File: src/rtl/axi_slave_write_resp_gen.sv
// AXI slave write response generator: queues accepted AW IDs with their decode
// status and pairs each with a completed W burst to drive the B channel.
module axi_slave_write_resp_gen #(
  parameter int                    Num_Of_Masters  = 2,
  parameter int                    Masters_Id_Size = (Num_Of_Masters > 1) ? $clog2(Num_Of_Masters) : 1,
  parameter int                    Addr_Width      = 32,
  parameter int                    Fifo_Depth      = 4,
  parameter logic [Addr_Width-1:0] Slave_Base      = 32'h0000_0000,
  parameter logic [Addr_Width:0]   Slave_Size      = 33'h0_0000_1000
) (
  input  logic                       clk,
  input  logic                       rst,
  input  logic [Masters_Id_Size-1:0] S_AXI_awid,
  input  logic [Addr_Width-1:0]      S_AXI_awaddr,
  input  logic                       S_AXI_awvalid,
  output logic                       S_AXI_awready,
  input  logic                       S_AXI_wvalid,
  input  logic                       S_AXI_wready,
  input  logic                       S_AXI_wlast,
  output logic                       W_Accept_En,
  output logic [Masters_Id_Size-1:0] S_AXI_bid,
  output logic [1:0]                 S_AXI_bresp,
  output logic                       S_AXI_bvalid,
  input  logic                       S_AXI_bready
);

  localparam int              Ptr_W    = $clog2(Fifo_Depth);
  localparam int              Cnt_W    = Ptr_W + 1;
  localparam int              Entry_W  = Masters_Id_Size + 1;
  localparam logic [Cnt_W-1:0] Full_Cnt = Cnt_W'(Fifo_Depth);
  localparam logic [Cnt_W-1:0] Zero_Cnt = {Cnt_W{1'b0}};
  localparam logic [Cnt_W-1:0] One_Cnt  = Cnt_W'(1);
  localparam logic [Ptr_W-1:0] One_Ptr  = Ptr_W'(1);

  // Out-of-window check, widened by one bit so Base+Size cannot wrap.
  function automatic logic decode_err(input logic [Addr_Width-1:0] addr);
    logic [Addr_Width:0] addr_ext;
    logic [Addr_Width:0] lo_ext;
    logic [Addr_Width:0] hi_ext;
    addr_ext = {1'b0, addr};
    lo_ext   = {1'b0, Slave_Base};
    hi_ext   = lo_ext + Slave_Size - (Addr_Width + 1)'(1);
    return (addr_ext < lo_ext) || (addr_ext > hi_ext);
  endfunction

  logic [Entry_W-1:0]         fifo_mem_r [Fifo_Depth];
  logic [Ptr_W-1:0]           wr_ptr_r;
  logic [Ptr_W-1:0]           rd_ptr_r;
  logic [Cnt_W-1:0]           count_r;
  logic [Cnt_W-1:0]           wcnt_r;
  logic                       bvalid_r;
  logic [Masters_Id_Size-1:0] bid_r;
  logic [1:0]                 bresp_r;

  logic                       push_s;
  logic                       wdone_s;
  logic                       load_s;
  logic [Entry_W-1:0]         head_s;
  logic [Cnt_W-1:0]           count_nxt_s;
  logic [Cnt_W-1:0]           wcnt_nxt_s;
  logic                       bvalid_nxt_s;
  logic [Masters_Id_Size-1:0] bid_nxt_s;
  logic [1:0]                 bresp_nxt_s;

  assign S_AXI_awready = (count_r != Full_Cnt);
  assign W_Accept_En   = (wcnt_r != Full_Cnt);
  assign S_AXI_bvalid  = bvalid_r;
  assign S_AXI_bid     = bid_r;
  assign S_AXI_bresp   = bresp_r;

  assign push_s  = S_AXI_awvalid & S_AXI_awready;
  assign wdone_s = S_AXI_wvalid & S_AXI_wready & S_AXI_wlast;
  // A held response blocks the next load until it is taken.
  assign load_s  = (count_r != Zero_Cnt) & (wcnt_r != Zero_Cnt) & (~bvalid_r | S_AXI_bready);
  assign head_s  = fifo_mem_r[rd_ptr_r];

  // AW occupancy next-state.
  always_comb begin
    count_nxt_s = count_r;
    case ({push_s, load_s})
      2'b10:   count_nxt_s = count_r + One_Cnt;
      2'b01:   count_nxt_s = count_r - One_Cnt;
      default: count_nxt_s = count_r;
    endcase
  end

  // Completed-burst counter next-state.
  always_comb begin
    wcnt_nxt_s = wcnt_r;
    case ({wdone_s, load_s})
      2'b10:   wcnt_nxt_s = wcnt_r + One_Cnt;
      2'b01:   wcnt_nxt_s = wcnt_r - One_Cnt;
      default: wcnt_nxt_s = wcnt_r;
    endcase
  end

  // B channel next-state: load, retire, or hold.
  always_comb begin
    bvalid_nxt_s = bvalid_r;
    bid_nxt_s    = bid_r;
    bresp_nxt_s  = bresp_r;
    if (load_s) begin
      bvalid_nxt_s = 1'b1;
      bid_nxt_s    = head_s[Entry_W-1:1];
      bresp_nxt_s  = head_s[0] ? 2'b11 : 2'b00;
    end else if (bvalid_r && S_AXI_bready) begin
      bvalid_nxt_s = 1'b0;
    end else begin
      bvalid_nxt_s = bvalid_r;
    end
  end

  // AW FIFO storage and pointers.
  always_ff @(posedge clk or negedge rst) begin
    if (!rst) begin
      wr_ptr_r <= {Ptr_W{1'b0}};
      rd_ptr_r <= {Ptr_W{1'b0}};
      for (int i = 0; i < Fifo_Depth; i++) begin
        fifo_mem_r[i] <= {Entry_W{1'b0}};
      end
    end else begin
      if (push_s) begin
        fifo_mem_r[wr_ptr_r] <= {S_AXI_awid, decode_err(S_AXI_awaddr)};
        wr_ptr_r             <= wr_ptr_r + One_Ptr;
      end
      if (load_s) begin
        rd_ptr_r <= rd_ptr_r + One_Ptr;
      end
    end
  end

  // Counters and registered B outputs.
  always_ff @(posedge clk or negedge rst) begin
    if (!rst) begin
      count_r  <= Zero_Cnt;
      wcnt_r   <= Zero_Cnt;
      bvalid_r <= 1'b0;
      bid_r    <= {Masters_Id_Size{1'b0}};
      bresp_r  <= 2'b00;
    end else begin
      count_r  <= count_nxt_s;
      wcnt_r   <= wcnt_nxt_s;
      bvalid_r <= bvalid_nxt_s;
      bid_r    <= bid_nxt_s;
      bresp_r  <= bresp_nxt_s;
    end
  end

endmodule

File: config.mk
export PLATFORM = asap7
export DESIGN_NAME = axi_slave_write_resp_gen
export DESIGN_NICKNAME = d
export VERILOG_FILES = /design/src/rtl/axi_slave_write_resp_gen.sv
export SDC_FILE = /design/constraint.sdc
export NUM_CORES = 1
export LEC_CHECK = 0
export ABC_AREA = 1
export BUFFER_PORTS_ARGS = -buffer_cell BUFx2_ASAP7_75t_R
export CORE_UTILIZATION = 42
export CORNER = TC
export DETAILED_ROUTE_END_ITERATION = 8
export PLACE_DENSITY = 0.74
export SETUP_SLACK_MARGIN = 15.0
export SYNTH_ARGS = -nofsm -noshare
export SYNTH_HDL_FRONTEND = slang
export SYNTH_SLANG_ARGS = --single-unit
File: constraint.sdc
# times in ps, capacitances in fF
create_clock -name clk -period 550 [get_ports clk]
set_input_delay 0 -clock clk [delete_from_list [all_inputs] [get_ports clk]]
set_output_delay 0 -clock clk [all_outputs]
set_load 10 [all_outputs]
==> Word level (Yosys, flattened, before mapping) <==
Cells that the tools add are included.
W data, S select, Z words.
{ "op_classes": {"n_addsub": 6, "order_cmp": 4, "n_eq_ne": 6, "n_mux": 11, "n_bitwise": 9, "n_reduce_logical": 7} }
{ "op_table": {"columns": ["op", "n"], "rows": [
  ["$gt A32 B12 Y1 const B", 1],
  ["$pmux W3 S2", 2],
  ["$bwmux W8", 1],
  ["$mux W2", 4],
  ["$add A3 B1 Y3 const B", 2],
  ["$ge A3 B3 Y1 const B", 2],
  ["$ne A3 B3 Y1 const B", 2],
  ["$not A2 Y3", 2],
  ["$reduce_bool A2 Y1", 3],
  ["$reduce_bool A3 Y1", 2],
  ["$sub A3 B1 Y3 const B", 2],
  ["$and A1 B1 Y1", 5],
  ["$add A2 B1 Y2 const B", 2],
  ["$bmux W2 S2", 1],
  ["$demux W2 S2", 1],
  ["$eq A2 B1 Y1 const B", 2],
  ["$eq A2 B2 Y1 const B", 2],
  ["$lt A3 B1 Y1 const B", 1],
  ["$logic_and A1 B1 Y1", 2],
  ["$mux W1", 2],
  ["$not A1 Y1", 1],
  ["$or A1 B1 Y1", 1]
]} }
{ "word_totals": {"register_bits": 22, "inputBits": 40, "word_cells": 54} }

==> Depth between registers and ports, before layout <==
Gate-level depths: netlist (run 1).
{ "logic_depth": {"depth_word": 6, "ltp_mapped": 8, "ltp_nobuf": 7} }

==> Least setup slack after synthesis (run 1) <==
No wires, ideal clock.
{ "synth_path": {"path_kind": "register to register", "from": "register count_r[0]", "to": "register fifo_mem_r[1] (netlist name)", "setup_ps": 18.9, "arrival_ps": 246.9, "required_time_ps": 531.1, "path_slack_ps": 284.2, "stages_incl_launch_ff": 8, "n_path_buf": 0, "period_less_slack_ps": 265.8, "path_cell_list": "DFFASRHQNx1 -> AND2x4 -> NAND2x2 -> NAND2x2 -> NOR2x2 -> NAND2x1 -> NAND2x1 -> OA21x2"} }
{ "synth_via": {"elab_chain_cells": 2} }
{ "synth_rtl": {"columns": ["item", "line", "rtl"], "rows": [
  ["start, declared", "49", "logic [Cnt_W-1:0] count_r;"],
  ["start signal, assigned", "135", "count_r <= Zero_Cnt;"],
  ["start signal, assigned", "141", "count_r <= count_nxt_s;"],
  ["$ne A3 B3 Y1", "65", "assign S_AXI_awready = (count_r != Full_Cnt);"],
  ["net S_AXI_awready", "16", "output logic S_AXI_awready,"],
  ["$and A1 B1 Y1", "71", "assign push_s = S_AXI_awvalid & S_AXI_awready;"],
  ["end signal, assigned by index", "119", "fifo_mem_r[i] <= {Entry_W{1'b0}};"],
  ["end signal, assigned by index", "123", "fifo_mem_r[wr_ptr_r] <= {S_AXI_awid, decode_err(S_AXI_awaddr)};"],
  ["end, declared", "46", "logic [Entry_W-1:0] fifo_mem_r [Fifo_Depth];"]
]} }
The timed path passes the listed nets, and every way through them passes these cells.
A chain may end at the register's enable or synchronous reset.

==> Worst setup path in the final report (run 1) <==
{ "layout_path": {"from": "register count_r[2]", "to": "register count_r[0]"} }
{ "layout_via": {"elab_chain_cells": 5, "word_cells_on_any_way": 9, "cone_classes": "3 x eq/ne; 1 x mux; 3 x bitwise; 2 x reduce/logical"} }
{ "layout_rtl": {"columns": ["item", "line", "rtl"], "rows": [
  ["$reduce_bool A3 Y1", "74", "assign load_s = (count_r != Zero_Cnt) & (wcnt_r != Zero_Cnt) & (~bvalid_r | S_AXI_bready);"],
  ["$and A1 B1 Y1 (2 in series)", "74", null],
  ["$eq A2 B1 Y1 / $eq A2 B2 Y1 (equally long branches)", "80", "case ({push_s, load_s})"],
  ["$pmux W3 S2 / $reduce_bool A2 Y1 (equally long branches)", null, null]
]} }
Parallel ways exist; a longest one is shown, timed or not.

==> impl_results.md, run 1 <==
- Relative slew slack: between 50% and 60%
- Sequential power share: about a third
- Synth-to-layout area growth: 27.1%
- Syn_area_per_cell: between 0.1 and 0.15 um2
- Clk pwr share: 8.7%
- Die X: 8.92 um
- Area leader, netlist: DFFASRHQNx1
- Mapped cell area: 20.1 um2
- Final Skew: 4.81 ps
- Synthesized flop and latch total: 21
- Vias per inst: 5.30
- Hold crit path type: primary input to async pin
- Startpoint types: flip-flop
- Multi-input combinational cell area: 10.6 um2
- Final wirelength: 309 um
- Slew of the pin with the lowest slew margin: 136 ps
- Number of max-cap violations: 0
- Period minus WS final: 290 ps
- Grt total ovfl: 0
- WL per Instance: 1.20 um
- Setup-failing EPs final: 0
- CP cell instances: NAND3x1, NAND3x1, XOR2x1, XOR2x2
- Run status: finished clean
- Largest stage delay, worst path: between 90 and 100 ps
- Max IR drop VDD: 2050 uV
- Core area: around 46 um2
- Final HPWL DP: around 250 um
- Largest net degree at the start of global routing: 22
- Clk sinks: 21
- Fin util: 55.3%
- First-pass GRT wire length: 560 um
- CTS Buffer Depth: 2
- Total number of vias: 1361
- GRT Util Overall: 5.53%
- Worst-Skew Late Latency: just under 50 ps
- Initial Util: 43.5%
- Delay-heaviest family, CP: simple AND/OR/NAND/NOR gates
- CTS root buffer: BUFx2
- Worst path most repeated cell: NAND3x1
- Async S/R FF share, synth: 100%
- Setup TNS: 0 ps
- Postcts setup bufs: 0
- Iter 0 DRT Violations: 26
- RePlAce Congestion: slightly above 0.5
- Max Clk Rate: 3450 MHz
- Fill cells: 264
- Leakage: around 15 nW
- Fin area: 25.6 um2
- I/O Buffers: 33
- CTS tree: done
- Area after DPL: 24.5 um2
- P_sw: roughly 0.15 mW
- Switching part of the total: 45.9%
- Comb pwr share: 57.7%
- Drt drc: 0
- Unrepaired setup endpoints after global routing: no
- Seq/Total Area, Yosys: 39.5%
- Share of the synthesized area in the top cell type: 39.5%
- Hold Fails Final Rpt: 0
- Worst hold slack: 4.58 ps
- Crit path DAT: approximately 330 ps
- Kind of critical path: flip-flop to flip-flop
- Endpoint type of the worst setup path: flip-flop
- Die H: between 8 and 9 um
- Crit-path max FO: 11
- Share of cells above drive strength 1: about a third
- Drt first pass iters: 2
- Total CTS buffers: 3
- Synth unique cells: 26
- Top post-synthesis cells by count: 24 x INVx1, 21 x DFFASRHQNx1, 16 x NOR2x1, 15 x NAND2x1
- Top cells by area, synth: DFFASRHQNx1 40%, NAND3x1 8.0%, NOR2x1 7.0%
- H-Tree Level Count: 1
- Die area: 79.6 um2
- Synth warn: 1
- Main synth FF type: DFFASRHQNx1
- Fin. max-slew vios: 0
- Nets: 248
- PwrDens: ~12000 nW/um2
- # IOs: 46
- Final worst-path cycle share: a little over half
- Post-route antenna net violation count: 0
- Internal power: 0.171 mW
- Slowest-stage cell, CP: DFFASRHQNx1
- Buf/Inv on CP: 0
- Most common cell in the netlist: INVx1
- Diode count: 0
- Floorplan row count: 25
- Clk pin slew, worst setup/hold paths: about 38 ps
- Critical path data required time: 585 ps
- Cell count after synthesis: 145
- Register Area: 7.96 um2
- Vias in the first global route: 1337
[worst register-to-register path, stage delays in order (launching register included)]
cell	delay, ps
DFFASRHQNx1	93
NAND3x1	44
NAND3x1	56
XOR2x1	47
XOR2x2	39
[placed cells by master, fill, tap and decap left out]
master / netlist / routed
BUFx2: 3 / 45
INVx1: 24 / 24
DFFASRHQNx1: 21 / 21
TIEHIx1: 1 / 21
NOR2x1: 16 / 16
NAND2x1: 15 / 15
NAND3x1: 10 / 10
AO21x1: 10 / 10
OAI21x1: 10 / 10
XOR2x2: 6 / 6
OA21x2: 5 / 5
OR4x1: 4 / 4
NAND2x2: 3 / 3
NOR3x1: 3 / 3
OR3x2: 2 / 2
AND3x1: 2 / 2
INVx5: 1 / 1
AND2x4: 1 / 1
AND2x2: 1 / 1
XOR2x1: 1 / 1
AOI22x1: 1 / 1
NOR2x2: 1 / 1
AO21x2: 1 / 1
AOI21x1: 1 / 1
XNOR2x2: 1 / 1
BUFx10: 0 / 1
[repair_timing]
item                      4_1_cts  5_1_grt
hold buffers                    8        1
resized for setup               0        0
hold endpoints to repair       29        1
[cell families after synthesis]
| logic type | synth area share (%) |
|---|---|
| AO/OA/AOI/OAI | 14.5 |
| XOR/XNOR | 6.44 |
| other | 0.217 |
| flip-flops | 39.5 |
| AND/OR/NAND/NOR | 31.8 |
| buffers and inverters | 7.53 |
[stage by stage]
step | std cells | worst slack, ps | total power [mW]
floorplan | 165 | 284 | 0.274
global placement | 244 | 266 | 0.289
detailed placement | 244 | 262 | 0.291
CTS | 256 | 261 | 0.318
global route | 257 | 253 | 0.329
finish | 257 | 260 | 0.317
[layer usage]
layer	vias to the layer above	track usage, %	routed length (um)
M1	559	-	-
M2	723	12.0	115
M3	65	10.3	142
M4	14	2.73	40
M5	0	2.09	10
M6	0	0	0
M7	-	0	0
[worst paths after layout]
check | slack, ps | cells past startpoint | to | startpoint
max | 260 | 4 | count_r[0]$_DFFE_PN0P_ | count_r[2]$_DFFE_PN0P_
min | 5 | 4 | S_AXI_bid$_DFFE_PN0P_ | rst
max reg2reg | 260 | 4 | count_r[0]$_DFFE_PN0P_ | count_r[2]$_DFFE_PN0P_
min reg2reg | 68 | 2 | fifo_mem_r[0]$_DFFE_PN0P_ | fifo_mem_r[0]$_DFFE_PN0P_
max in group asynchronous | 519 | 4 | count_r[1]$_DFFE_PN0P_ | rst
min in group clk | 5 | 5 | wcnt_r[2]$_DFFE_PN0P_ | S_AXI_wlast
[power groups by stage]
stage / Clock, mW / Combinational (mW) / Sequential (mW)
floorplan: 0 / 0.171 / 0.103
global route: 0.0289 / 0.192 / 0.108
CTS: 0.0279 / 0.184 / 0.107
detailed placement: 0 / 0.182 / 0.108
finish: 0.0275 / 0.183 / 0.106
global placement: 0 / 0.180 / 0.108
[area by class of cell]
type                            instances  share of cell area, %
Tap cell                               50                   5.70
Multi-Input combinational cell         94                   41.5
Tie cell                               21                   3.59
Inverter                               25                   4.50
Timing Repair Buffer                   42                   12.0
Sequential cell                        21                   31.1
Clock buffer                            4                   1.65
[registers in the layout (all words and copies together), names as in the netlist]
name          cells
fifo_mem_r        8
count_r           3
wcnt_r            3
rd_ptr_r          2
wr_ptr_r          2
S_AXI_bid         1
S_AXI_bresp       1
S_AXI_bvalid      1
No activity file was read; power rests on OpenSTA's default activity.
==> run 2, diff against run 1 <==
--- a/config.mk
+++ b/config.mk
@@ -10,7 +10,7 @@
 export CORE_UTILIZATION = 42
 export CORNER = TC
 export DETAILED_ROUTE_END_ITERATION = 8
-export PLACE_DENSITY = 0.74
+export PLACE_DENSITY = 0.76
 export SETUP_SLACK_MARGIN = 15.0
 export SYNTH_ARGS = -nofsm -noshare
 export SYNTH_HDL_FRONTEND = slang
==> constraint.sdc (replaced) <==
# times in ps, capacitances in fF
create_clock -name clk -period 250 [get_ports clk]
set_input_delay 0 -clock clk [delete_from_list [all_inputs] [get_ports clk]]
set_output_delay 0 -clock clk [all_outputs]
set_load 10 [all_outputs]
==> run 2 against run 1 <==
Register-to-register slack got worse by 250 ps. Sequential share of layout area is 2.3 points lower. Maximum frequency is 21% higher. Design area grew 7.9%. Highest routed layer unchanged.
==> impl_results.md, run 2 (synthesized netlist as in run 1, its figures left out) <==
- Run status: finished clean
- Crit path DAT: around 270 ps
- Total CTS buffers: 3
- Initial Util: between 40% and 50%
- Post-route antenna net violation count: 0
- Worst-Skew Late Latency: 48 ps
- Number of max-cap violations: 0
- Slew of the pin with the lowest slew margin: 91.1 ps
- Diode count: 0
- Hold Fails Final Rpt: 0
- Clk sinks: 21
- Iter 0 DRT Violations: 23
- Final HPWL DP: 258 um
- Startpoint types: flip-flop
- Period minus WS final: 240 ps
- Grt total ovfl: 0
- Area after DPL: 25.5 um2
- Fin. max-slew vios: 0
- Die X: 8.92 um
- Unrepaired setup endpoints after global routing: yes
- Kind of critical path: flip-flop to flip-flop
- GRT Util Overall: under 10%
- Critical path data required time: 283 ps
- Slowest-stage cell, CP: DFFASRHQNx1
- Relative slew slack: 71.5%
- PwrDens: 27800 nW/um2
- Vias in the first global route: 1505
- Busiest metal layer after global routing: M3
- CP cell instances: BUFx6f, AND2x4, NAND2x2, NAND2x2, NOR2x2, NAND2x2, NAND2x1, OA21x2
- Setup-failing EPs final: 0
- CTS tree: done
- CTS root buffer: BUFx2
- Core area: 46.3 um2
- Most frequent cells in the layout: 45 x BUFx2, 24 x INVx1, 21 x DFFASRHQNx1, 21 x TIEHIx1, 16 x BUFx3
- Fin util: 59.7%
- Share of cells above drive strength 1: ~40%
- Drt first pass iters: 2
- Final worst-path cycle share: 96.0%
- Nets: about 270
- Delay-heaviest family, CP: simple AND/OR/NAND/NOR gates
- RePlAce Congestion: 0.488
- Largest net degree at the start of global routing: 22
- # IOs: 46
- Non-Filler Instances: 276
- M2 Use GR: 10.9%
- Worst path most repeated cell: NAND2x2
- Leakage: roughly 18 nW
- Final wirelength: 330 um
- Max IR drop VDD: 4780 uV
- Pre-CTS setup slack: 6.45 ps
- GR Layer Usage M4: ~1.6%
- Most flops, register: fifo_mem_r
- Synth-to-layout area growth: 37.1%
- CTS Buffer Depth: 2
- Hold crit path type: primary input to flip-flop
- First-pass GRT wire length: between 500 and 600 um
- Max Clk Rate: 4170 MHz
- DP Cell Count: 253
- Most common cell after layout, fill and taps aside: BUFx2
- Vias per inst: roughly 5.3
- Largest stage delay, worst path: 76 ps
- Endpoint type of the worst setup path: flip-flop
- Global routing M3 resource utilization: 11.6%
- Die area: 79.6 um2
- Buf/Inv on CP: 1
- Final critical-path setup slack: 10.0 ps
- Worst hold slack: 2.23 ps
- Crit-path max FO: 4
- Biggest regs: fifo_mem_r x8, count_r x3, wcnt_r x3
- WL per Instance: between 1 and 1.5 um
- Clk pin slew, worst setup/hold paths: about 37 ps
- Die H: 8.92 um
- H-Tree Level Count: 1
- Largest register FFs: 8
- Final Skew: 3.90 ps
- I/O Buffers: 33
- Total number of vias: around 1500
- Floorplan row count: 25
- Total power: 0.768 mW
- Setup TNS: 0 ps
- Fin area: 27.6 um2
- Drt drc: 0
==> run 2: cell count changes in the layout (fill, tap and decap cells not counted) <==
cell,previous run,this run
NAND3x2,0,1
NAND2x2,3,4
NAND3x1,10,9
NOR2x1,16,15
BUFx3,0,16
BUFx10,1,0
NOR2x2,1,2
NAND2x1,15,14
BUFx6f,0,4
==> run 2: final timing paths <==
kind | startpoint | endpoint | slack, ps | depth (start not counted)
max | count_r[0]$_DFFE_PN0P_ | fifo_mem_r[1]$_DFFE_PN0P_ | 10 | 8
max reg2reg | count_r[0]$_DFFE_PN0P_ | fifo_mem_r[1]$_DFFE_PN0P_ | 10 | 8
min reg2reg | fifo_mem_r[0]$_DFFE_PN0P_ | fifo_mem_r[0]$_DFFE_PN0P_ | 67 | 2
max in group asynchronous | rst | fifo_mem_r[3]$_DFFE_PN0P_ | 220 | 4
min | S_AXI_wlast | wcnt_r[2]$_DFFE_PN0P_ | 2 | 5
min in group asynchronous | rst | fifo_mem_r[6]$_DFFE_PN0P_ | 4 | 4
==> run 2: final cells by class <==
cell class,instances,area (um2)
fillers,257,18.7
multi-input cells,94,10.9
flip-flops and latches,21,7.96
repair buffers,61,4.97
well taps,50,1.46
inverters,25,1.15
tie cells,21,0.919
clock buffers,4,0.292
==> run 2: metal layers <==
| metal | up-vias | wire length, um |
|---|---|---|
| M3 | 49 | 166 |
| M6 | 0 | 0 |
| M7 | - | 0 |
| M4 | 33 | 15 |
| M5 | 0 | 31 |
| M1 | 596 | - |
| M2 | 779 | 116 |
==> run 2: worst min-delay path, cell delays in order <==
cell	delay (ps)
BUFx2	15
NAND3x1	22
NAND3x1	14
NAND3x1	12
NAND2x1	8
==> run 2: repair_timing <==
item / in CTS / in global routing
gates resized for setup: 2 / 1
pin swaps: 7 / 3
endpoints found under the hold margin: 27 / 1
setup buffers: 5 / 5
hold buffers: 8 / 1
setup endpoints to repair: 12 / 15
==> run 2: power breakdown <==
group	switching, mW	total (mW)	internal (mW)
Clock	0.0311	0.0474	0.0164
Sequential	0.0382	0.215	0.176
Combinational	0.272	0.505	0.233
==> run 3, diff against run 2 <==
--- a/config.mk
+++ b/config.mk
@@ -6,7 +6,7 @@
 export NUM_CORES = 1
 export LEC_CHECK = 0
 export ABC_AREA = 1
-export BUFFER_PORTS_ARGS = -buffer_cell BUFx2_ASAP7_75t_R
+export BUFFER_PORTS_ARGS = -buffer_cell BUFx4_ASAP7_75t_R
 export CORE_UTILIZATION = 42
 export CORNER = TC
 export DETAILED_ROUTE_END_ITERATION = 8
==> run 3 against run 2 <==
First-iteration DRC count down 48%. Utilization up 3.1 points. Critical path depth down 2. Via count up 0.27%. Largest power group unchanged. Combinational power up 8.7%.
==> impl_results.md, run 3 (synthesized netlist as in run 1, its figures left out) <==
- Drt first pass iters: 2
- PwrDens: 27800 nW/um2
- Max IR drop VDD: ~5400 uV
- Total CTS buffers: 3
- DRT M2 WL: about 120 um
- Slew of the pin with the lowest slew margin: slightly above 90 ps
- Worst R2R Path Depth: 6
- CP cell instances: BUFx3, BUFx3, NAND2x2, OA21x2, XOR2x1, XOR2x2
- Crit-path max FO: 4
- Diode count: 0
- Largest stage delay, worst path: 66 ps
- Hold endpoint: fifo_mem_r[3]$_DFFE_PN0P_
- First-pass GRT wire length: 575 um
- CTS root buffer: BUFx2
- Nets: 269
- Unrepaired setup endpoints after global routing: yes
- H-Tree Level Count: 1
- Largest register FFs: 8
- Vias in the first global route: 1442
- Most common cell after layout, fill and taps aside: BUFx4
- Initial Util: between 40% and 50%
- GRT Util Overall: under 10%
- Synth-to-layout area growth: 44.2%
- RePlAce Congestion: just under 0.5
- Most frequent cells in the layout: 33 x BUFx4, 24 x INVx1, 22 x BUFx3, 21 x DFFASRHQNx1, 21 x TIEHIx1
- Floorplan row count: 25
- Period minus WS final: 239 ps
- Final Skew: about 4 ps
- Hold Crit Depth: 4
- Max Clk Rate: 4180 MHz
- Iter 0 DRT Violations: 12
- M4 WL: roughly 21 um
- Fin. max-slew vios: 0
- Worst reg2reg path endpoint: count_r[0]$_DFFE_PN0P_
- Total power: 0.808 mW
- Pre-CTS setup slack: about 7 ps
- Total number of vias: 1461
- Largest net degree at the start of global routing: 22
- Final wirelength: 344 um
- Fin util: a little over three fifths
- Clk pin slew, worst setup/hold paths: between 30 and 40 ps
- WL per Instance: between 1 and 1.5 um
- Number of max-cap violations: 0
- Worst-Skew Late Latency: 46 ps
- Crit path DAT: 273 ps
- CTS Buffer Depth: 2
- Hold crit path type: primary input to flip-flop
- # IOs: 46
- Final HPWL DP: 275 um
- M3 routed wirelength: 176 um
- Vias per inst: approximately 5.3
- Kind of critical path: flip-flop to flip-flop
- CTS tree: done
- Leakage: between 20 and 25 nW
- Slowest-stage cell, CP: DFFASRHQNx1
- Run status: finished clean
- Core area: 46.3 um2
- Grt total ovfl: 0
- Drt drc: 0
- Fill cells: ~260
- Endpoint type of the worst setup path: flip-flop
- Share of cells above drive strength 1: 42.1%
- Buf/Inv on CP: 2
- Post-route antenna net violation count: 0
- Origin of the worst min-delay path: S_AXI_awid
- FF-to-FF Start: count_r[1]$_DFFE_PN0P_
- Worst hold slack: 1.81 ps
- Biggest regs: fifo_mem_r x8, count_r x3, wcnt_r x3
- Most flops, register: fifo_mem_r
- Final critical-path setup slack: 11.0 ps
- Die H: a little under 9 um
- Startpoint types: flip-flop
- Clk sinks: 21
- I/O Buffers: 33
- Flop2flop setup slack: 11 ps
- Relative slew slack: 71.6%
- Setup-failing EPs final: 0
- Die X: 8.92 um
- Critical path data required time: 284 ps
- Hold Fails Final Rpt: 0
- Final worst-path cycle share: 95.6%
- Die area: 79.6 um2
- Worst path most repeated cell: BUFx3
- Delay-heaviest family, CP: XOR/XNOR gates
run 3: cell count changes in the layout (fill, tap and decap cells not counted), sizes merged:
cell and change:
BUF +2
run 3: power breakdown:
part / total [mW] / internal [mW] / switching (mW)
registers: 0.214 / 0.177 / 0.0372
clock network: 0.0455 / 0.0164 / 0.0291
logic: 0.549 / 0.261 / 0.288
total: 0.808 / 0.454 / 0.354
run 3: timing repair:
item / 4_1_cts / 5_1_grt
setup endpoints to repair: 11 / 15
setup buffers: 7 / 8
hold buffers: 5 / 0
hold endpoints to repair: 24 / 0
pin swaps: 4 / 8
gates resized for setup: 2 / 6
run 3: per-layer routing:
metal | global-route usage (%) | share of wire [%]
M2 | 11.2 | 34
M3 | 11.4 | 51
M4 | 1.99 | 6.1
M5 | 2.64 | 8.1
M6 | 0 | 0
M7 | 0 | 0
run 3: layout make-up:
class	count	area (um2)	share of cell area, %
multi-input combinational	94	11.2	38.5
sequential	21	7.96	27.4
timing repair buffer	63	6.09	21.0
tap	50	1.46	5.02
inverter	25	1.15	3.97
tie	21	0.919	3.16
clock buffer	4	0.292	1.00
run 3: per-stage QoR:
step | cells | area [um2] | TNS (ps)
floorplan | 165 | 21.1 | -37.3
global placement | 254 | 26.4 | 0
detailed placement | 254 | 26.4 | 0
CTS | 270 | 27.9 | 0
global route | 278 | 29.0 | 0
finish | 278 | 29.0 | 0
run 3: worst min-delay path, stage by stage:
cell and delay, ps:
BUFx2 15, BUFx4 24, INVx1 18, OAI21x1 11
run 3: how the worst max path moves through the flow:
stage / start / slack (ps) / cells after the start / to
after CTS: count_r[1]$_DFFE_PN0P_ / 11 / 8 / fifo_mem_r[1]$_DFFE_PN0P_
final: count_r[1]$_DFFE_PN0P_ / 11 / 6 / count_r[0]$_DFFE_PN0P_
after global routing: count_r[1]$_DFFE_PN0P_ / 6 / 8 / fifo_mem_r[1]$_DFFE_PN0P_
after detailed placement: count_r[1]$_DFFE_PN0P_ / 7 / 8 / fifo_mem_r[4]$_DFFE_PN0P_
after global placement: count_r[1]$_DFFE_PN0P_ / 10 / 8 / fifo_mem_r[4]$_DFFE_PN0P_
after floorplan: count_r[1]$_DFFE_PN0P_ / -8 / 7 / fifo_mem_r[1]$_DFFE_PN0P_
